This design was run with modified .lib files in place of the original ASAP7 PDK's. Gate delays, capacitances and power were changed (see the excerpt below), so these are not the results of the original ASAP7. The PDK's .lef, .gds and wire RC files are unchanged.

$ cat src/rtl/mips_pkg.sv
// Shared MIPS fetch-stage types: word-address width, default vectors and
// the pc_sequencer state encoding.
package mips_pkg;

  localparam int unsigned WORD_W = 32;

  typedef logic [WORD_W-1:0] word_t;

  localparam word_t DEFAULT_RESET_PC   = 32'h0000_0000;
  localparam word_t DEFAULT_EXC_VECTOR = 32'h0000_0020;

  // ST_PEND is only reachable when the branch-delay-slot build is enabled.
  typedef enum logic [2:0] {
    ST_BOOT  = 3'd0,
    ST_RUN   = 3'd1,
    ST_STALL = 3'd2,
    ST_FLUSH = 3'd3,
    ST_PEND  = 3'd4
  } pc_state_e;

endpackage

$ cat src/rtl/incrementer_32b.sv
// 32-bit incrementer used for sequential PC advance; wraps modulo 2^32.
import mips_pkg::*;

module incrementer_32b (
  input  word_t a,
  output word_t y
);

  // Carry out of bit 31 is intentionally dropped: all-ones wraps to zero.
  assign y = a + word_t'(1);

endmodule

$ cat src/rtl/pc_sequencer.sv
// MIPS fetch-stage program counter sequencer.
// Chooses each cycle between sequential advance, hold, redirect and
// exception vectoring; drives the fetch request and the IF/ID flush pulse.
// Optional build macro: DELAY_SLOT_EN (MIPS branch delay slot via ST_PEND).
//
// Fetch handshake: a request is offered while fetch_valid=1 and is taken on
// a rising edge where fetch_valid && fetch_ready. Once offered, pc and
// fetch_valid stay stable until taken, unless a stall, redirect or
// exception intervenes.
import mips_pkg::*;

module pc_sequencer #(
  parameter word_t RESET_PC   = DEFAULT_RESET_PC,
  parameter word_t EXC_VECTOR = DEFAULT_EXC_VECTOR
) (
  input  logic      clk,
  input  logic      rst_n,
  input  logic      stall,
  input  logic      redirect_valid,
  input  word_t     redirect_pc,
  input  logic      exc_valid,
  input  logic      fetch_ready,
  output word_t     pc,
  output logic      fetch_valid,
  output logic      flush,
  output pc_state_e state_dbg
);

  pc_state_e state, state_n;
  word_t     pc_n;
  word_t     pc_plus1;
  logic      fetch_valid_n;
  logic      flush_n;
  logic      accepted;

`ifdef DELAY_SLOT_EN
  word_t     pend_q, pend_n;
`endif

  incrementer_32b u_incr (
    .a (pc),
    .y (pc_plus1)
  );

  assign accepted  = fetch_valid && fetch_ready;
  assign state_dbg = state;

  // Next-state and next-output selection; exception beats redirect beats stall.
  always_comb begin
    state_n = state;
    pc_n    = pc;
    flush_n = 1'b0;
`ifdef DELAY_SLOT_EN
    pend_n  = pend_q;
`endif
    if (exc_valid) begin
      pc_n    = EXC_VECTOR;
      flush_n = 1'b1;
      state_n = ST_FLUSH;
`ifdef DELAY_SLOT_EN
      pend_n  = '0;
`endif
    end
`ifdef DELAY_SLOT_EN
    else if (redirect_valid && (state == ST_RUN || state == ST_PEND)) begin
      // Delayed branch: the slot after the current fetch still issues.
      if (state == ST_PEND && accepted && !stall) begin
        pc_n    = redirect_pc;
        state_n = ST_RUN;
      end else begin
        pend_n  = redirect_pc;
        state_n = ST_PEND;
        if (state == ST_RUN && accepted && !stall) begin
          pc_n = pc_plus1;
        end
      end
    end
`endif
    else if (redirect_valid) begin
      pc_n    = redirect_pc;
      flush_n = 1'b1;
      state_n = ST_FLUSH;
    end else begin
      case (state)
        ST_BOOT:  state_n = ST_RUN;
        ST_RUN: begin
          if (stall) begin
            state_n = ST_STALL;
          end else if (accepted) begin
            pc_n = pc_plus1;
          end
        end
        ST_STALL: begin
          if (!stall) begin
            state_n = ST_RUN;
          end
        end
        ST_FLUSH: state_n = ST_RUN;
`ifdef DELAY_SLOT_EN
        ST_PEND: begin
          if (accepted && !stall) begin
            pc_n    = pend_q;
            state_n = ST_RUN;
          end
        end
`endif
        default:  state_n = ST_BOOT;
      endcase
    end
    fetch_valid_n = (state_n == ST_RUN) || ((state_n == ST_PEND) && !stall);
  end

  // State and registered outputs; reset aborts anything in flight.
  always_ff @(posedge clk or negedge rst_n) begin
    if (!rst_n) begin
      state       <= ST_BOOT;
      pc          <= RESET_PC;
      fetch_valid <= 1'b0;
      flush       <= 1'b0;
    end else begin
      state       <= state_n;
      pc          <= pc_n;
      fetch_valid <= fetch_valid_n;
      flush       <= flush_n;
    end
  end

`ifdef DELAY_SLOT_EN
  // Pending delayed-branch target.
  always_ff @(posedge clk or negedge rst_n) begin
    if (!rst_n) begin
      pend_q <= '0;
    end else begin
      pend_q <= pend_n;
    end
  end
`endif

endmodule

$ cat config.mk
export PLATFORM = asap7
export DESIGN_NAME = pc_sequencer
export DESIGN_NICKNAME = d
export VERILOG_FILES = /design/src/rtl/mips_pkg.sv /design/src/rtl/incrementer_32b.sv /design/src/rtl/pc_sequencer.sv
export SDC_FILE = /design/constraint.sdc
export NUM_CORES = 1
export LEC_CHECK = 0
export BUFFER_PORTS_ARGS = -buffer_cell BUFx4_ASAP7_75t_R
export CAP_MARGIN = 20
export CORE_MARGIN = 1
export CORE_UTILIZATION = 59
export CORNER = TC
export CTS_BUF_LIST = BUFx16f_ASAP7_75t_R
export DETAILED_ROUTE_END_ITERATION = 10
export GPL_ROUTABILITY_DRIVEN = 0
export GPL_TIMING_DRIVEN = 0
export PLACE_DENSITY = 0.88
export SETUP_SLACK_MARGIN = 15.0
export SYNTH_ARGS = -nofsm -noshare
export SYNTH_HDL_FRONTEND = slang
export SYNTH_SLANG_ARGS = --single-unit
export TC_NLDM_LIB_FILES = /design/modified/asap7sc7p5t_AO_RVT_TT_nldm_211120.lib /design/modified/asap7sc7p5t_INVBUF_RVT_TT_nldm_220122.lib /design/modified/asap7sc7p5t_OA_RVT_TT_nldm_211120.lib /design/modified/asap7sc7p5t_SIMPLE_RVT_TT_nldm_211120.lib /design/modified/asap7sc7p5t_SEQ_RVT_TT_nldm_220123.lib
$ cat constraint.sdc
# times in ps, capacitances in fF
create_clock -name clk -period 790 [get_ports clk]
set_input_delay 158 -clock clk [delete_from_list [all_inputs] [get_ports clk]]
set_output_delay 158 -clock clk [all_outputs]
set_load 5 [all_outputs]
$ cat asap7_excerpts/config.mk
# From asap7/config.mk (excerpt)
# The design's config.mk overrides what is set with ?=.
export DONT_USE_CELLS          = *x1p*_ASAP7* *xp*_ASAP7*
export DONT_USE_CELLS          += SDF* ICG*
export IO_PLACER_H             ?= M4
export IO_PLACER_V             ?= M5
export MIN_ROUTING_LAYER       ?= M2
export MIN_CLK_ROUTING_LAYER   ?= M4
export MAX_ROUTING_LAYER       ?= M7
$ cat asap7_excerpts/tech.lef
# From asap7/lef/asap7_tech_1x_201209.lef (excerpt)
LAYER M2
  TYPE ROUTING ;
  DIRECTION HORIZONTAL ;
  WIDTH 0.018 ;
  PITCH 0.045 0.036 ;
END M2
LAYER M3
  TYPE ROUTING ;
  DIRECTION VERTICAL ;
  PITCH 0.036 ;
  WIDTH 0.018 ;
END M3
LAYER M4
  TYPE ROUTING ;
  DIRECTION HORIZONTAL ;
  PITCH 0.048 ;
  WIDTH 0.024 ;
END M4
LAYER M5
  TYPE ROUTING ;
  DIRECTION VERTICAL ;
  PITCH 0.048 ;
  WIDTH 0.024 ;
END M5
LAYER M6
  TYPE ROUTING ;
  DIRECTION HORIZONTAL ;
  PITCH 0.064 ;
  WIDTH 0.032 ;
END M6
LAYER M7
  TYPE ROUTING ;
  DIRECTION VERTICAL ;
  PITCH 0.064 ;
  WIDTH 0.032 ;
  TYPE ROUTING ;
  DIRECTION VERTICAL ;
END M7
# From asap7/lef/asap7sc7p5t_28_R_1x_220121a.lef (excerpt)
SITE asap7sc7p5t
  CLASS CORE ;
  SIZE 0.054 BY 0.270 ;
END asap7sc7p5t
$ cat asap7_excerpts/setRC.tcl
# From asap7/setRC.tcl (excerpt)
# Resistance in kohm and capacitance in fF, per um of wire. Final timing uses extracted values instead.
set_layer_rc -layer M2 -resistance 4.62311E-02 -capacitance 1.84542E-01
set_layer_rc -layer M3 -resistance 3.63251E-02 -capacitance 1.53955E-01
set_layer_rc -layer M4 -resistance 2.03083E-02 -capacitance 1.89434E-01
set_layer_rc -layer M5 -resistance 1.93005E-02 -capacitance 1.71593E-01
set_layer_rc -layer M6 -resistance 1.18619E-02 -capacitance 1.76146E-01
set_layer_rc -layer M7 -resistance 1.25311E-02 -capacitance 1.47030E-01
set_wire_rc -signal -resistance 3.23151E-02 -capacitance 1.73323E-01
set_wire_rc -clock -resistance 5.13971E-02 -capacitance 1.44549E-01
$ cat asap7_excerpts/modified/cells.lib
/* Modified .lib (not the original ASAP7 values) */
/* Excerpt of the modified library that the flow read. Cells: for some kinds of gate, the type with
   the most instances after synthesis (run 1). Some cells of the worst setup path after synthesis
   (run 1) are included. Delay tables are given for some arcs of that path, cut to the rows and
   columns near its slews and loads. Further tables are examples, with their first few index points
   only. All files have the units and conditions of the first. Other cells, attributes and tables
   are omitted. */
/* /design/modified/asap7sc7p5t_AO_RVT_TT_nldm_211120.lib (modified) */
library (asap7sc7p5t_AO_RVT_TT_nldm_211120) {
  delay_model : table_lookup;
  capacitive_load_unit (1,ff);
  leakage_power_unit : "1pW";
  time_unit : "1ps";
  voltage_unit : "1V";
  input_threshold_pct_fall : 50;
  input_threshold_pct_rise : 50;
  nom_voltage : 0.7;
  output_threshold_pct_fall : 50;
  output_threshold_pct_rise : 50;
  slew_lower_threshold_pct_fall : 10;
  slew_lower_threshold_pct_rise : 10;
  slew_upper_threshold_pct_fall : 90;
  slew_upper_threshold_pct_rise : 90;
  lu_table_template (delay_template_7x7_x1) {
    variable_1 : input_net_transition;
    variable_2 : total_output_net_capacitance;
  }
  cell (AO32x1_ASAP7_75t_R) {
    area : 0.11664;
    leakage_power () {
      value : 178.422;
    }
    pin (Y) {
      direction : output;
      function : "(A1 * A2 * A3) + (B1 * B2)";
      max_capacitance : 46.08;
      timing () {
        related_pin : "A1";
        timing_sense : positive_unate;
        timing_type : combinational;
        cell_rise (delay_template_7x7_x1) {
          index_1 ("5, 10, 20");
          index_2 ("0.72, 1.44, 2.88");
          values ( \
            "19.8903, 23.1891, 28.969", \
            "21.0527, 24.3998, 30.1775", \
            "23.8104, 27.1486, 32.926" \
          );
        }
      }
    }
    pin (A1) {
      direction : input;
      capacitance : 0.512447;
      rise_capacitance : 0.508481;
      fall_capacitance : 0.512447;
    }
    pin (A2) {
      direction : input;
      capacitance : 0.425209;
      rise_capacitance : 0.425209;
      fall_capacitance : 0.421446;
    }
    pin (A3) {
      direction : input;
      capacitance : 0.474634;
      rise_capacitance : 0.474634;
      fall_capacitance : 0.470272;
    }
    pin (B1) {
      direction : input;
      capacitance : 0.451912;
      rise_capacitance : 0.451912;
      fall_capacitance : 0.451898;
    }
    pin (B2) {
      direction : input;
      capacitance : 0.409156;
      rise_capacitance : 0.409156;
      fall_capacitance : 0.403383;
    }
  }
}
/* /design/modified/asap7sc7p5t_INVBUF_RVT_TT_nldm_220122.lib (modified) */
library (asap7sc7p5t_INVBUF_RVT_TT_nldm_211120) {
  lu_table_template (delay_template_7x7_x1) {
    variable_1 : input_net_transition;
    variable_2 : total_output_net_capacitance;
  }
  power_lut_template (power_template_7x7_x1) {
    variable_1 : input_transition_time;
    variable_2 : total_output_net_capacitance;
  }
  cell (BUFx2_ASAP7_75t_R) {
    area : 0.0729;
    leakage_power () {
      value : 296.044;
    }
    pin (Y) {
      direction : output;
      function : "A";
      max_capacitance : 92.16;
      timing () {
        related_pin : "A";
        timing_sense : positive_unate;
        timing_type : combinational;
        cell_rise (delay_template_7x7_x1) {
          index_1 ("5, 10");
          index_2 ("1.44, 2.88");
          values ( \
            "17.9961, 21.5194", \
            "19.8851, 23.3345" \
          );
        }
      }
      internal_power () {
        related_pin : "A";
        rise_power (power_template_7x7_x1) {
          index_1 ("5, 10");
          index_2 ("1.44, 2.88");
          values ( \
            "0.215503, 0.225809", \
            "0.210984, 0.220434" \
          );
        }
      }
    }
    pin (A) {
      direction : input;
      capacitance : 0.400709;
      rise_capacitance : 0.400709;
      fall_capacitance : 0.400672;
    }
  }
  cell (INVx1_ASAP7_75t_R) {
    area : 0.04374;
    leakage_power () {
      value : 105.387;
    }
    pin (Y) {
      direction : output;
      function : "!A";
      max_capacitance : 46.08;
      timing () {
        related_pin : "A";
        timing_sense : negative_unate;
        timing_type : combinational;
        cell_rise (delay_template_7x7_x1) {
          index_1 ("5, 10");
          index_2 ("0.72, 1.44");
          values ( \
            "5.66386, 8.06982", \
            "7.13348, 9.52504" \
          );
        }
      }
    }
    pin (A) {
      direction : input;
      capacitance : 0.663323;
      rise_capacitance : 0.663323;
      fall_capacitance : 0.663022;
    }
  }
}
/* /design/modified/asap7sc7p5t_OA_RVT_TT_nldm_211120.lib (modified) */
library (asap7sc7p5t_OA_RVT_TT_nldm_211120) {
  lu_table_template (delay_template_7x7_x1) {
    variable_1 : input_net_transition;
    variable_2 : total_output_net_capacitance;
  }
  cell (OA211x2_ASAP7_75t_R) {
    area : 0.11664;
    leakage_power () {
      value : 217.071;
    }
    pin (Y) {
      direction : output;
      function : "(A1 * B * C) + (A2 * B * C)";
      max_capacitance : 92.16;
      timing () {
        related_pin : "A1";
        timing_sense : positive_unate;
        timing_type : combinational;
        cell_rise (delay_template_7x7_x1) {
          index_1 ("5, 10, 20");
          index_2 ("1.44, 2.88, 5.76");
          values ( \
            "27.3517, 31.7045, 38.9721", \
            "28.8166, 33.175, 40.4339", \
            "32.0346, 36.3771, 43.6147" \
          );
        }
      }
    }
    pin (A1) {
      direction : input;
      capacitance : 0.458806;
      rise_capacitance : 0.454136;
      fall_capacitance : 0.458806;
    }
    pin (A2) {
      direction : input;
      capacitance : 0.485894;
      rise_capacitance : 0.485652;
      fall_capacitance : 0.485894;
    }
    pin (B) {
      direction : input;
      capacitance : 0.370183;
      rise_capacitance : 0.370183;
      fall_capacitance : 0.364296;
    }
    pin (C) {
      direction : input;
      capacitance : 0.380187;
      rise_capacitance : 0.380187;
      fall_capacitance : 0.372105;
    }
  }
}
/* /design/modified/asap7sc7p5t_SIMPLE_RVT_TT_nldm_211120.lib (modified) */
library (asap7sc7p5t_SIMPLE_RVT_TT_nldm_211120) {
  lu_table_template (delay_template_7x7_x1) {
    variable_1 : input_net_transition;
    variable_2 : total_output_net_capacitance;
  }
  power_lut_template (power_template_7x7_x1) {
    variable_1 : input_transition_time;
    variable_2 : total_output_net_capacitance;
  }
  cell (AND2x2_ASAP7_75t_R) {
    area : 0.08748;
    leakage_power () {
      value : 277.104;
    }
    pin (Y) {
      direction : output;
      function : "(A * B)";
      max_capacitance : 92.16;
      timing () {
        related_pin : "B";
        timing_sense : positive_unate;
        timing_type : combinational;
        cell_rise (delay_template_7x7_x1) {
          index_1 ("40, 80, 160");
          index_2 ("2.88, 5.76");
          values ( \
            "45.6641, 54.5066", \
            "55.0878, 63.998", \
            "67.6872, 76.6553" \
          );
        }
      }
    }
    pin (A) {
      direction : input;
      capacitance : 0.478493;
      rise_capacitance : 0.478493;
      fall_capacitance : 0.465402;
    }
    pin (B) {
      direction : input;
      capacitance : 0.521059;
      rise_capacitance : 0.520765;
      fall_capacitance : 0.521059;
    }
  }
  cell (AND5x2_ASAP7_75t_R) {
    area : 0.2916;
    pin (Y) {
      direction : output;
      function : "(A * B * C * D * E)";
      max_capacitance : 368.64;
      timing () {
        related_pin : "B";
        timing_sense : positive_unate;
        timing_type : combinational;
        cell_rise (delay_template_7x7_x1) {
          index_1 ("5, 10");
          index_2 ("5.76, 11.52");
          values ( \
            "62.3397, 80.5822", \
            "64.1213, 82.3629" \
          );
        }
      }
    }
    pin (A) {
      direction : input;
      capacitance : 0.987441;
      rise_capacitance : 0.981644;
      fall_capacitance : 0.987441;
    }
    pin (B) {
      direction : input;
      capacitance : 0.939481;
      rise_capacitance : 0.939481;
      fall_capacitance : 0.905683;
    }
    pin (C) {
      direction : input;
      capacitance : 0.96804;
      rise_capacitance : 0.96804;
      fall_capacitance : 0.93359;
    }
    pin (D) {
      direction : input;
      capacitance : 0.938142;
      rise_capacitance : 0.938142;
      fall_capacitance : 0.897613;
    }
    pin (E) {
      direction : input;
      capacitance : 0.925585;
      rise_capacitance : 0.925585;
      fall_capacitance : 0.886642;
    }
  }
  cell (NAND2x1_ASAP7_75t_R) {
    area : 0.08748;
    leakage_power () {
      value : 145.977;
    }
    pin (Y) {
      direction : output;
      function : "(!A) + (!B)";
      max_capacitance : 46.08;
      timing () {
        related_pin : "A";
        timing_sense : negative_unate;
        timing_type : combinational;
        cell_rise (delay_template_7x7_x1) {
          index_1 ("5, 10");
          index_2 ("0.72, 1.44, 2.88");
          values ( \
            "15.5657, 20.0119, 28.6842", \
            "18.1387, 22.731, 31.3743" \
          );
        }
      }
    }
    pin (A) {
      direction : input;
      capacitance : 1.0793;
      rise_capacitance : 1.0793;
      fall_capacitance : 1.03983;
    }
    pin (B) {
      direction : input;
      capacitance : 1.07946;
      rise_capacitance : 1.07784;
      fall_capacitance : 1.07946;
    }
  }
  cell (NOR2x1_ASAP7_75t_R) {
    area : 0.08748;
    leakage_power () {
      value : 190.386;
    }
    pin (Y) {
      direction : output;
      function : "(!A * !B)";
      max_capacitance : 46.08;
      timing () {
        related_pin : "A";
        timing_sense : negative_unate;
        timing_type : combinational;
        cell_rise (delay_template_7x7_x1) {
          index_1 ("5, 10, 20");
          index_2 ("0.72, 1.44");
          values ( \
            "9.59102, 12.4904", \
            "11.1448, 14.0671", \
            "13.6119, 16.8636" \
          );
        }
      }
    }
    pin (A) {
      direction : input;
      capacitance : 0.761034;
      rise_capacitance : 0.732445;
      fall_capacitance : 0.761034;
    }
    pin (B) {
      direction : input;
      capacitance : 0.773057;
      rise_capacitance : 0.773057;
      fall_capacitance : 0.77118;
    }
  }
  cell (OR3x1_ASAP7_75t_R) {
    area : 0.08748;
    leakage_power () {
      value : 143.24;
    }
    pin (Y) {
      direction : output;
      function : "(A) + (B) + (C)";
      max_capacitance : 46.08;
      timing () {
        related_pin : "C";
        timing_sense : positive_unate;
        timing_type : combinational;
        cell_rise (delay_template_7x7_x1) {
          index_1 ("10, 20");
          index_2 ("0.72, 1.44");
          values ( \
            "14.5726, 17.4347", \
            "17.4294, 20.2513" \
          );
        }
      }
      internal_power () {
        related_pin : "C";
        rise_power (power_template_7x7_x1) {
          index_1 ("5, 10, 20");
          index_2 ("0.72, 1.44");
          values ( \
            "0.126544, 0.131838", \
            "0.121878, 0.127074", \
            "0.117022, 0.121085" \
          );
        }
      }
    }
    pin (A) {
      direction : input;
      capacitance : 0.431802;
      rise_capacitance : 0.431802;
      fall_capacitance : 0.430271;
    }
    pin (B) {
      direction : input;
      capacitance : 0.403735;
      rise_capacitance : 0.395472;
      fall_capacitance : 0.403735;
    }
    pin (C) {
      direction : input;
      capacitance : 0.403944;
      rise_capacitance : 0.39491;
      fall_capacitance : 0.403944;
    }
  }
  cell (TIEHIx1_ASAP7_75t_R) {
    area : 0.04374;
    leakage_power () {
      value : 1.52569;
    }
    pin (H) {
      direction : output;
      function : "1";
    }
  }
  cell (XNOR2x2_ASAP7_75t_R) {
    area : 0.16038;
    leakage_power () {
      value : 428.132;
    }
    pin (Y) {
      direction : output;
      function : "(A * B) + (!A * !B)";
      max_capacitance : 92.16;
      timing () {
        related_pin : "A";
        timing_sense : positive_unate;
        timing_type : combinational;
        when : "B";
        cell_rise (delay_template_7x7_x1) {
          index_1 ("5, 10, 20");
          index_2 ("1.44, 2.88, 5.76");
          values ( \
            "19.6628, 22.9812, 28.6799", \
            "20.6995, 24.0175, 29.7173", \
            "22.7182, 26.0251, 31.7038" \
          );
        }
      }
    }
    pin (A) {
      direction : input;
      capacitance : 0.924022;
      rise_capacitance : 0.919973;
      fall_capacitance : 0.924022;
    }
    pin (B) {
      direction : input;
      capacitance : 0.893331;
      rise_capacitance : 0.893331;
      fall_capacitance : 0.793982;
    }
  }
}
/* /design/modified/asap7sc7p5t_SEQ_RVT_TT_nldm_220123.lib (modified) */
library (asap7sc7p5t_SEQ_RVT_TT_nldm_220123) {
  lu_table_template (delay_template_7x7) {
    variable_1 : input_net_transition;
    variable_2 : total_output_net_capacitance;
  }
  power_lut_template (passive_power_template_7x1) {
    variable_1 : input_transition_time;
  }
  cell (DFFASRHQNx1_ASAP7_75t_R) {
    area : 0.37908;
    leakage_power () {
      value : 646.363;
    }
    pin (QN) {
      direction : output;
      function : "IQN";
      max_capacitance : 46.08;
      timing () {
        related_pin : "CLK";
        timing_sense : non_unate;
        timing_type : rising_edge;
        cell_rise (delay_template_7x7) {
          index_1 ("5, 10");
          index_2 ("0.72, 1.44, 2.88");
          values ( \
            "60.0046, 66.0729, 76.0519", \
            "62.0225, 68.0889, 78.0746" \
          );
        }
      }
    }
    pin (CLK) {
      direction : input;
      capacitance : 0.347174;
      rise_capacitance : 0.347174;
      fall_capacitance : 0.345822;
      internal_power () {
        when : "(!D * !RESETN * !SETN * !QN)";
        rise_power (passive_power_template_7x1) {
          index_1 ("5, 10, 20");
          values ( \
            "0.261674, 0.258826, 0.254043" \
          );
        }
      }
    }
    pin (D) {
      direction : input;
      capacitance : 0.421259;
      rise_capacitance : 0.421259;
      fall_capacitance : 0.419066;
    }
    pin (RESETN) {
      direction : input;
      capacitance : 0.554842;
      rise_capacitance : 0.554842;
      fall_capacitance : 0.552993;
    }
    pin (SETN) {
      direction : input;
      capacitance : 0.809588;
      rise_capacitance : 0.80793;
      fall_capacitance : 0.809588;
    }
    ff (IQN,IQNN) {
      clear : "!SETN";
      clocked_on : "CLK";
      next_state : "!D";
      preset : "!RESETN";
    }
  }
}
# results with the modified .lib
# Word-level counts from Yosys, hierarchy flattened
# Index checks and enable logic that the tools add are counted.
[totals]
in_bits = 38
word_cells = 32
ff_bits = 37
[op_classes]
muxes = 12
add_sub_neg = 1
reduce_logical = 9
n_eq_ne = 6
[ops]
columns = ["operator", "count"]
rows = [
  ["32-bit 2-to-1 mux", 5],
  ["32-bit by 1-bit adder with 32-bit output, second input constant", 1],
  ["3-bit 2-to-1 mux", 4],
  ["3-bit one-hot mux with 3 select lines", 1],
  ["3-bit by 1-bit == test with 1-bit output, second input constant", 2],
  ["3-bit by 2-bit == test with 1-bit output, second input constant", 2],
  ["3-bit nonzero test", 2],
  ["3-bit == test, second input constant", 1],
  ["3-bit logical NOT", 1],
  ["3-bit by 1-bit inequality test with 1-bit output, second input constant", 1],
  ["3-bit AND reduction", 1],
  ["1-bit logical AND", 2],
  ["1-bit 2-to-1 mux", 2],
  ["2-bit OR reduction", 1],
  ["1-bit logical NOT", 1],
  ["1-bit logical OR", 1],
]

# Logic depth before layout (Yosys ltp)
# Gate-level depths: netlist (run 1).
[logic_depth]
ltp_word = 8
mapped_depth = 8

# Modules after synthesis
# From an unflattened synthesis (run 1), not the netlist that was laid out.
[unflattened]
cells_unflattened = 323
hier_area_um2 = 41.422
[by_module_without_submodules]
columns = ["module", "area_each_um2", "cells_each", "n_inst"]
rows = [
  ["pc_sequencer", 30.428, 234, 1],
  ["incrementer_32b", 10.993, 89, 1],
]

# Least setup slack after synthesis (run 1)
# No wires, ideal clock.
[synth_timing]
path_kind = "input to register"
startpoint = "in stall"
endpoint = "reg pc[30]"
required_ps = 768.4
cell_stages = 6
t_arrival_ps = 373.9
path_slack_ps = 394.5
setup_time_ps = 21.6
cell_sequence = "INVx1 -> AND5x2 -> AND2x2 -> AND5x1 -> OR3x1 -> BUFx2"
[synth_between]
elab_chain_cells = 2
[synth_lines]
columns = ["element", "line", "source"]
rows = [
  ["from (decl)", "pc_sequencer.sv:18", "input logic stall,"],
  ["3-bit by 1-bit inequality test with 1-bit output (no line)", "--", ""],
  ["3-bit AND reduction (no line)", "--", ""],
  ["to (signal assigned)", "pc_sequencer.sv:122", "pc <= pc_n;"],
  ["to (decl)", "pc_sequencer.sv:23", "output word_t pc,"],
]
# Every way passes these cells.
# A chain may end at the register's enable or synchronous reset.

# Worst setup path in the final report (run 1)
# Same ends and word-level chain as after synthesis.

# Cells and area after synthesis (run 1), for the excerpt's cell types
[synth_cell_usage]
columns = ["cell", "count", "total_area_um2"]
rows = [
  ["INVx1", 47, 2.056],
  ["DFFASRHQNx1", 36, 13.647],
  ["BUFx2", 29, 2.114],
  ["OR3x1", 25, 2.187],
  ["AO32x1", 17, 1.983],
  ["OA211x2", 12, 1.400],
  ["AND2x2", 12, 1.050],
  ["XNOR2x2", 9, 1.443],
  ["NOR2x1", 9, 0.787],
  ["NAND2x1", 8, 0.700],
  ["AND5x2", 1, 0.292],
  ["TIEHIx1", 1, 0.044],
  ["other types (20)", 98, 10.337],
  ["total", 304, 38.039],
]

# Slew, load and delay along the worst setup path after synthesis (run 1)
# No wires, ideal clock.
[synth_path_start]
path_kind = "input to register"
port_arrival_ps = 158.0
[synth_arcs]
columns = ["cell", "pins", "edge_in_out", "input_slew_ps", "fanout", "load_fF", "arc_delay_ps"]
rows = [
  ["INVx1", "A -> Y", "fall -> rise", 0.0, 1, 0.94, 4.9],
  ["AND5x2", "B -> Y", "rise -> rise", 8.0, 10, 6.53, 65.9],
  ["AND2x2", "B -> Y", "rise -> rise", 53.5, 8, 4.13, 52.7],
  ["AND5x1", "D -> Y", "rise -> rise", 33.6, 1, 0.39, 60.1],
  ["OR3x1", "C -> Y", "rise -> rise", 19.8, 1, 0.40, 16.1],
  ["BUFx2", "A -> Y", "rise -> rise", 6.8, 1, 0.42, 16.2],
]
[synth_path_end]
t_arrival_ps = 373.9
required_ps = 768.4
path_slack_ps = 394.5

# results with the modified .lib
==> impl_metrics.ini, run 1 <==
[route]
wl_m2_um = 308
route.m3.wl_um = 469
wl_per_cell_um = 2.10
first_iter_violations = 58
drtPass1Iterations = 4
drc = 0
vias = 3493
ant_nets = 0
wl_m4_um = 168
wl_um = 997
post_drt_via_cell_ratio = 7.35

[grt]
gr-total-overflow = 0
grt_pass1_vias = 3248
grt_max_degree = 37
grt_pass1_wl_um = 1580
track_usage_pct = 12.3

[cts]
cts_hold_buf = 0
post-cts-setup-buffers = 0
cts.sinks = 36
cts_tree = done
clk_pin_slew_ps = 10
cts_root_buffer = BUFx16f
cts_buffers = 5
ctsResizeCount = 0
insertion_delay_ps = 39
cts_max_path_buffers = 2
h-tree-depth = 2

[yosys]
mappedNetlistArea_um2 = 38.0
netlist.area_leader.share_pct = 35.9
synth-seq-cells = 36
yosys.area.top_type = DFFASRHQNx1
yosys_most_used_dff = DFFASRHQNx1
yosysWarnings = 1
synthTopCellsByCount = INVx1 (47), DFFASRHQNx1 (36), BUFx2 (29), OR3x1 (25), OR4x1 (21)
yosysMostFrequentCell = INVx1
ys_seq_area_share_pct = 35.9
synth.avg_cell_area_um2 = 0.125
syn_inst = 304
ys_async_sr_fraction_pct = 100
synth.area.top_cells = DFFASRHQNx1 (36%), OR3x1 (5.7%), OR4x1 (5.6%)
synth_cell_types = 32

[place]
post_dp_cell_area_um2 = 48.5
portBuffers = 71
place_ws_ps = 338
place_inst = 468
place_hpwl_um = 725

[hold_path]
hold_path_class = reg2reg
min-delay-start = pc[26]

[timing]
setup_ws_ps = 374
setup_viol = 0
hold_violations = 0
post-route-period-util_pct = 52.7
finClkSkew_ps = 1.80
tightest_slew_ps = 80.8
fmax_mhz = 2400
finalCriticalPeriod_ps = 416
maxSlewHeadroom_pct = 74.7
grt_setup_unrepaired = no
drv_slew = 0
fin_setup_tns_ps = 0

[power_and_ir_drop]
ir_drop_mv = 1.44
leakage_uw = 0.0785
pwr_density_cell_nw_per_um2 = 3070

[final_layout]
drive_gt1_share_pct = 37.6
area_delta_synth_final_pct = 32.0
fin_area_um2 = 50.2
seqCellArea_um2 = 13.6
multiInputGateArea_um2 = 19.8
fin_nets = 455
antenna_cells = 0
fillers = 347
fin_cells = 475

[setup_path]
r2r_start = state_dbg[0]
cpMaxStageDelayCell = AND5x2
crit_chain = BUFx4 > INVx1 > AND5x2 > AND2x2 > AND5x1 > OR3x1 > BUFx2
cp_max_fo = 10
cp-start-kind = input pin
critPathRequiredTime_ps = 809
rrSetupSlack_ps = 426
arrival_ps = 435
critPathKind = in2reg
slowest_delay_ps = 76
crit_path_start = stall
worst_setup_path_end_kind = flop

[job]
max_cap_viol_count = 0

[floorplan]
die_h_um = 10.0
initial_core_util_pct = 60.8
pin_count = 75
die_w_um = 10.0
std_cell_rows = 29
coreArea_um2 = 62.6
die_area_um2 = 101

[outcome]
status = finished clean
power breakdown:
part	internal, uW	switching [uW]
Clock	54.6	17.9
Combinational	20.8	18.3
Sequential	39.5	3.15
sequential cells by signal, summed over array words and instances (netlist names):
register / flops
pc: 32
state_dbg: 2
fetch_valid: 1
flush: 1
area by class of cell:
type                            count  area share, %
Inverter                           47           4.10
Clock buffer                        5           3.19
Multi-Input combinational cell    188           39.5
Sequential cell                    36           27.2
Tap cell                           58           3.37
Timing Repair Buffer               71           14.4
Buffer                             31           4.79
Clock inverter                      2          0.174
Tie cell                           37           3.22
critical path: cells and delay by family:
family / cells / cell delay (ps)
simple gates: 4 / 222
buf+inv: 3 / 51
layout by cell type, fill, tap and decap left out, drive strengths merged, types with 9 or more instances in the layout:
| cell type | netlist | routed |
|---|---|---|
| AND2 | 12 | 12 |
| DFFASRHQN | 36 | 36 |
| NOR2 | 10 | 10 |
| AO21 | 17 | 17 |
| TIEHI | 1 | 36 |
| BUF | 31 | 107 |
| OR4 | 21 | 21 |
| OR3 | 25 | 25 |
| XNOR2 | 9 | 9 |
| INV | 47 | 49 |
| OA211 | 12 | 12 |
| AO32 | 17 | 17 |
| OR5 | 11 | 11 |
path summary, 6_finish.rpt:
check / end / cells past startpoint
worst min register to register: pc[26] / 1
max in group asynchronous: pc[11] / 1
worst max register to register: pc[30] / 6
worst min-delay path: pc[26] / 1
min in group asynchronous: fetch_valid / 1
worst max-delay path: pc[30] / 7
per-stage QoR:
step	power, uW	util (%)	hold WS (ps)
2_1_floorplan	66.4	-	75.4
3_3_place_gp	81.6	77.5	80.0
3_5_place_dp	82.0	77.5	82.2
4_1_cts	154	80.2	82.2
5_1_grt	158	80.2	84.5
6_report	154	80.2	83.9
cell families after synthesis:
family                 count (synthesis)  share of synthesized area (%)
AND/OR/NAND/NOR                      110                           28.2
flip-flops                            36                           35.9
buffers and inverters                 78                           11.7
XOR/XNOR                              10                           4.22
AO/OA/AOI/OAI                         68                           19.8
other                                  2                          0.230
per-layer routing:
layer | vias up | global-route usage [%] | share of wire (%)
M7 | - | 0 | 0
M6 | 0 | 0 | 0
M5 | 0 | 3.70 | 5.0
M4 | 51 | 4.04 | 17
M3 | 369 | 24.4 | 47
M2 | 1807 | 28.1 | 31
M1 | 1266 | - | -
(Power assumes the default switching activity.)
==> run 2: changes to the inputs <==
CORE_UTILIZATION = 55   (was 59)
PLACE_DENSITY = 0.83   (was 0.88)
clock period = 390 ps   (was 790 ps; I/O delays follow)
# results with the modified .lib
==> run 2 against run 1 <==
Against the previous run: critical path depth grew 1; register-to-register slack lost 400 ps; non-clock buffer count is the same; sequential share of layout area is essentially flat; die area grew 5.8%; cell count grew 0.42%; hold slack lost 39 ps; wire length shrank 2.7%; worst setup slack lost 350 ps; clock power grew 100%; clock skew grew 0.31 ps; largest power group unchanged.
==> impl_metrics.ini, run 2 (synthesis results as in run 1) <==
[final_layout]
final_common_cell = BUFx4
largest_reg_flops = 32
final_cell_mix = BUFx4 (71), INVx1 (48), DFFASRHQNx1 (36), TIEHIx1 (36), BUFx2 (29)
fillers = 366
antenna_cells = 0
area_delta_synth_final_pct = 32.2
fin_cells = 477
regMostFlops = pc
fin_nets = 455
drive_gt1_share_pct = 37.9

[setup_path]
worst_setup_path_end_kind = flop
slowest_delay_ps = 65
cpMaxStageDelayCell = DFFASRHQNx1
arrival_ps = 381
critPathRequiredTime_ps = 409
crit_chain = BUFx6f > OR5x1 > OR3x1 > BUFx2 > NOR2x2 > AND5x1 > OR3x1 > BUFx2
critPathKind = reg2reg
cp-start-kind = flop
cp_max_fo = 10

[place]
place_inst = 470
place_hpwl_um = 719
portBuffers = 71

[cts]
cts_buffers = 5
cts_max_path_buffers = 2
cts_root_buffer = BUFx16f
post-cts-setup-buffers = 0
clk_pin_slew_ps = 10
h-tree-depth = 2
ctsResizeCount = 0
insertion_delay_ps = 40
cts.sinks = 36
cts_tree = done
cts_hold_buf = 0

[route]
vias = 3414
wl_m4_um = 136
wl_um = 970
drc = 0
route.m3.wl_um = 463
first_iter_violations = 84
wl_per_cell_um = 2.03
ant_nets = 0
post_drt_via_cell_ratio = 7.16
drtPass1Iterations = 4
wl_m2_um = 327

[floorplan]
die_w_um = 10.3
pin_count = 75
std_cell_rows = 30
die_area_um2 = 106
coreArea_um2 = 66.9
die_h_um = 10.3
initial_core_util_pct = 56.8

[timing]
fmax_mhz = 2770
tightest_slew_ps = 79.4
maxSlewHeadroom_pct = 75.2
hold_violations = 0
drv_slew = 0
setup_viol = 0
finalCriticalPeriod_ps = 361
finClkSkew_ps = 2.11
fin_setup_tns_ps = 0
post-route-period-util_pct = 92.6
grt_setup_unrepaired = no

[power_and_ir_drop]
pwr_density_cell_nw_per_um2 = 6230
leakage_uw = 0.0785
ir_drop_mv = 3.52

[grt]
gr-total-overflow = 0
grt_pass1_wl_um = 1550
grt_max_degree = 37
track_usage_pct = 11.2
grt_pass1_vias = 3159

[outcome]
status = finished clean

[job]
max_cap_viol_count = 0

[hold_path]
hold_path_class = in2async
-- run 2: cell types whose count changed in the layout (fill, tap and decap cells not counted) --
cell   previous run  this run
INVx1            49        48
INVx2             0         1
-- run 2: layout make-up --
cell class | count | area [um^2] | area share, %
timing repair buffer | 71 | 7.25 | 14.4
sequential | 36 | 13.6 | 27.1
buffer | 31 | 2.41 | 4.79
clock inverter | 2 | 0.102 | 0.203
tap | 60 | 1.75 | 3.48
tie | 37 | 1.62 | 3.22
clock buffer | 5 | 1.60 | 3.19
multi-input combinational | 188 | 19.8 | 39.5
inverter | 47 | 2.06 | 4.09
-- run 2: final timing paths --
path / startpoint / end / slack [ps] / cells after the start
max: pc[0] / pc[27] / 29 / 8
min: rst_n / pc[31] / 45 / 1
max reg2reg: pc[0] / pc[27] / 29 / 8
min reg2reg: pc[26] / pc[26] / 84 / 1
max in group asynchronous: rst_n / pc[3] / 319 / 1
min in group clk: exc_valid / pc[4] / 59 / 2
-- run 2: per-stage QoR --
step	utilization, %	total power [uW]	setup slack, ps	hold slack [ps]	instance area (um^2)
floorplan	-	134	39.4	53.2	39.6
global placement	72.6	166	22.6	82.2	48.6
detailed placement	72.6	166	22.4	82.5	48.6
CTS	75.1	313	30.4	48.5	50.3
global route	75.1	320	20.8	46.4	50.3
finish	75.1	313	28.7	45.1	50.3
-- run 2: where the power goes --
part	internal, uW	switching (uW)	leakage [uW]
clock	111	37.1	0.00571
sequential	80.0	6.18	0.0128
combinational	42.2	37.0	0.0600
total	233	80.4	0.0785
-- run 2: per-layer routing --
layer  up-vias  share of wire [%]  track usage (%)
M3         314                 48             21.5
M4          51                 14             3.89
M7           -                  0                0
M5           0                4.4             3.47
M6           0                  0                0
M2        1783                 34             25.9
M1        1266                  -                -
-- run 2: worst max-delay path: cells and delay by family, from the launching register on --
family | cells | cell delay [ps]
simple gates | 5 | 197
buf+inv | 3 | 75
flops | 1 | 65
==> run 3: changes to the inputs <==
REMOVE_ABC_BUFFERS = 1   (was default)
SLEW_MARGIN = 20   (was default)
# results with the modified .lib
==> run 3 against run 2 <==
Against the previous run: combinational power shrank 9.5%; wire length is 7.1% lower; worst setup slack better by 0.077 ps; sequential share of layout area increased by 1.2 points; cell count down 5.9%; non-clock buffer count shrank 29; total power is 0.51% lower; via count fell by 1.6%; largest power group unchanged.
==> impl_metrics.ini, run 3 (synthesis results as in run 1) <==
[outcome]
status = finished clean

[power_and_ir_drop]
leakage_uw = 0.0717
power_frac_seq_pct = 28.1
p_sw_uw = 81.7
pwr-share-clk_pct = 48.8
pwr_density_cell_nw_per_um2 = 6470
ir_drop_mv = 2.53
p_int_uw = 230
pwr-share-comb_pct = 23.0
sw_frac_of_total_pct = 26.2

[setup_path]
rrSetupSlack_ps = 29
cpMaxStageDelayCell = DFFASRHQNx1
r2r_cells = 5
rr_endpoint = pc[15]
cp-start-kind = flop
path_buf_inv = 0
r2r_start = pc[0]
crit_family = simple AND/OR/NAND/NOR gates
worst_setup_path_end_kind = flop
critPathKind = reg2reg
cp_max_fo = 14
cpMostUsedCell = OR5x1
arrival_ps = 393
critPathRequiredTime_ps = 422
slowest_delay_ps = 96
crit_chain = OR5x1 > OR3x1 > OR5x1 > OA211x2 > AO221x1

[final_layout]
final_common_cell = BUFx4
antenna_cells = 0
area_delta_synth_final_pct = 26.6
drive_gt1_share_pct = 33.7
final_cell_mix = BUFx4 (73), INVx1 (47), DFFASRHQNx1 (36), TIEHIx1 (36), OR3x1 (25)
fin_nets = 426
regMostFlops = pc
largest_reg_flops = 32
fillers = 372
fin_cells = 449

[floorplan]
die_w_um = 10.3
pin_count = 75
die_area_um2 = 106
initial_core_util_pct = 56.8
std_cell_rows = 30
coreArea_um2 = 66.9
die_h_um = 10.3

[route]
wl_m2_um = 304
first_iter_violations = 124
vias = 3358
route.m3.wl_um = 432
post_drt_via_cell_ratio = 7.48
drtPass1Iterations = 4
wl_um = 901
ant_nets = 0
drc = 0
wl_per_cell_um = 2.01
wl_m4_um = 124

[timing]
tightest_slew_ps = 143
fmax_mhz = 2770
grt_setup_unrepaired = no
setup_viol = 0
finClkSkew_ps = 2.51
finalCriticalPeriod_ps = 361
fin_setup_tns_ps = 0
maxSlewHeadroom_pct = 55.2
hold_violations = 0
drv_slew = 0
post-route-period-util_pct = 92.6

[job]
max_cap_viol_count = 0

[cts]
clk_pin_slew_ps = 10
cts_max_path_buffers = 2
cts_buffers = 5
cts_root_buffer = BUFx16f
post-cts-setup-buffers = 0
ctsResizeCount = 0
cts.sinks = 36
h-tree-depth = 2
insertion_delay_ps = 40
cts_hold_buf = 0
cts_tree = done

[hold_path]
hold_path_class = in2async

[grt]
gr-total-overflow = 0
grt_max_degree = 38
grt_pass1_wl_um = 1460
grt_pass1_vias = 3154
track_usage_pct = 10.4

[place]
place_inst = 441
portBuffers = 73
place_hpwl_um = 640
## run 3: cell count changes in the layout (fill, tap and decap cells not counted), sizes merged
| cell | previous run | this run |
|---|---|---|
| INV | 49 | 50 |
| BUF | 107 | 78 |
## run 3: worst reg2reg max path, stage delays in order (launching register included)
cell and delay, ps:
DFFASRHQNx1 96, OR5x1 66, OR3x1 63, OR5x1 61, OA211x2 42, AO221x1 27
## run 3: stage by stage
stage	hold WS (ps)	area (um^2)	power, uW	utilization (%)	worst slack [ps]
final	46.0	48.2	312	72.0	28.8
after global routing	47.4	48.2	318	72.0	22.1
after CTS	48.8	48.2	311	72.0	32.5
after detailed placement	82.4	46.4	160	69.3	10.7
after global placement	81.4	46.4	160	69.3	14.7
after floorplan	53.2	37.2	127	-	55.3
## run 3: layout make-up
cell class / count / area [um^2] / area share (%)
clock buffers: 5 / 1.60 / 3.33
clock inverters: 3 / 0.190 / 0.394
inverters: 47 / 2.06 / 4.27
multi-input cells: 188 / 19.8 / 41.2
flip-flops and latches: 36 / 13.6 / 28.3
well taps: 60 / 1.75 / 3.63
tie cells: 37 / 1.62 / 3.36
repair buffers: 73 / 7.45 / 15.5
## run 3: worst max-delay path by stage
stage | from | slack (ps) | depth (start not counted) | end
3_3_place_gp | redirect_valid | 15 | 5 | pc[30]
3_5_place_dp | redirect_valid | 11 | 5 | pc[30]
2_1_floorplan | state_dbg[0] | 55 | 5 | pc[30]
4_1_cts | pc[0] | 33 | 5 | pc[15]
6_report | pc[0] | 29 | 5 | pc[15]
5_1_grt | pc[0] | 22 | 5 | pc[15]
## run 3: layer usage
| layer | vias to the layer above | track usage, % | share of wire, % |
|---|---|---|---|
| M6 | 0 | 0 | 0 |
| M5 | 0 | 3.50 | 4.4 |
| M4 | 47 | 3.48 | 14 |
| M3 | 333 | 20.6 | 48 |
| M2 | 1769 | 23.2 | 34 |
| M1 | 1209 | - | - |
| M7 | - | 0 | 0 |
## run 3: power by group through the flow
stage | clock network (uW) | logic, uW | registers (uW)
6_report | 152 | 71.8 | 87.7
5_1_grt | 156 | 74.6 | 88.3
4_1_cts | 152 | 71.8 | 87.5
3_5_place_dp | 0 | 71.7 | 88.7
3_3_place_gp | 0 | 71.1 | 88.5
2_1_floorplan | 0 | 39.9 | 87.2
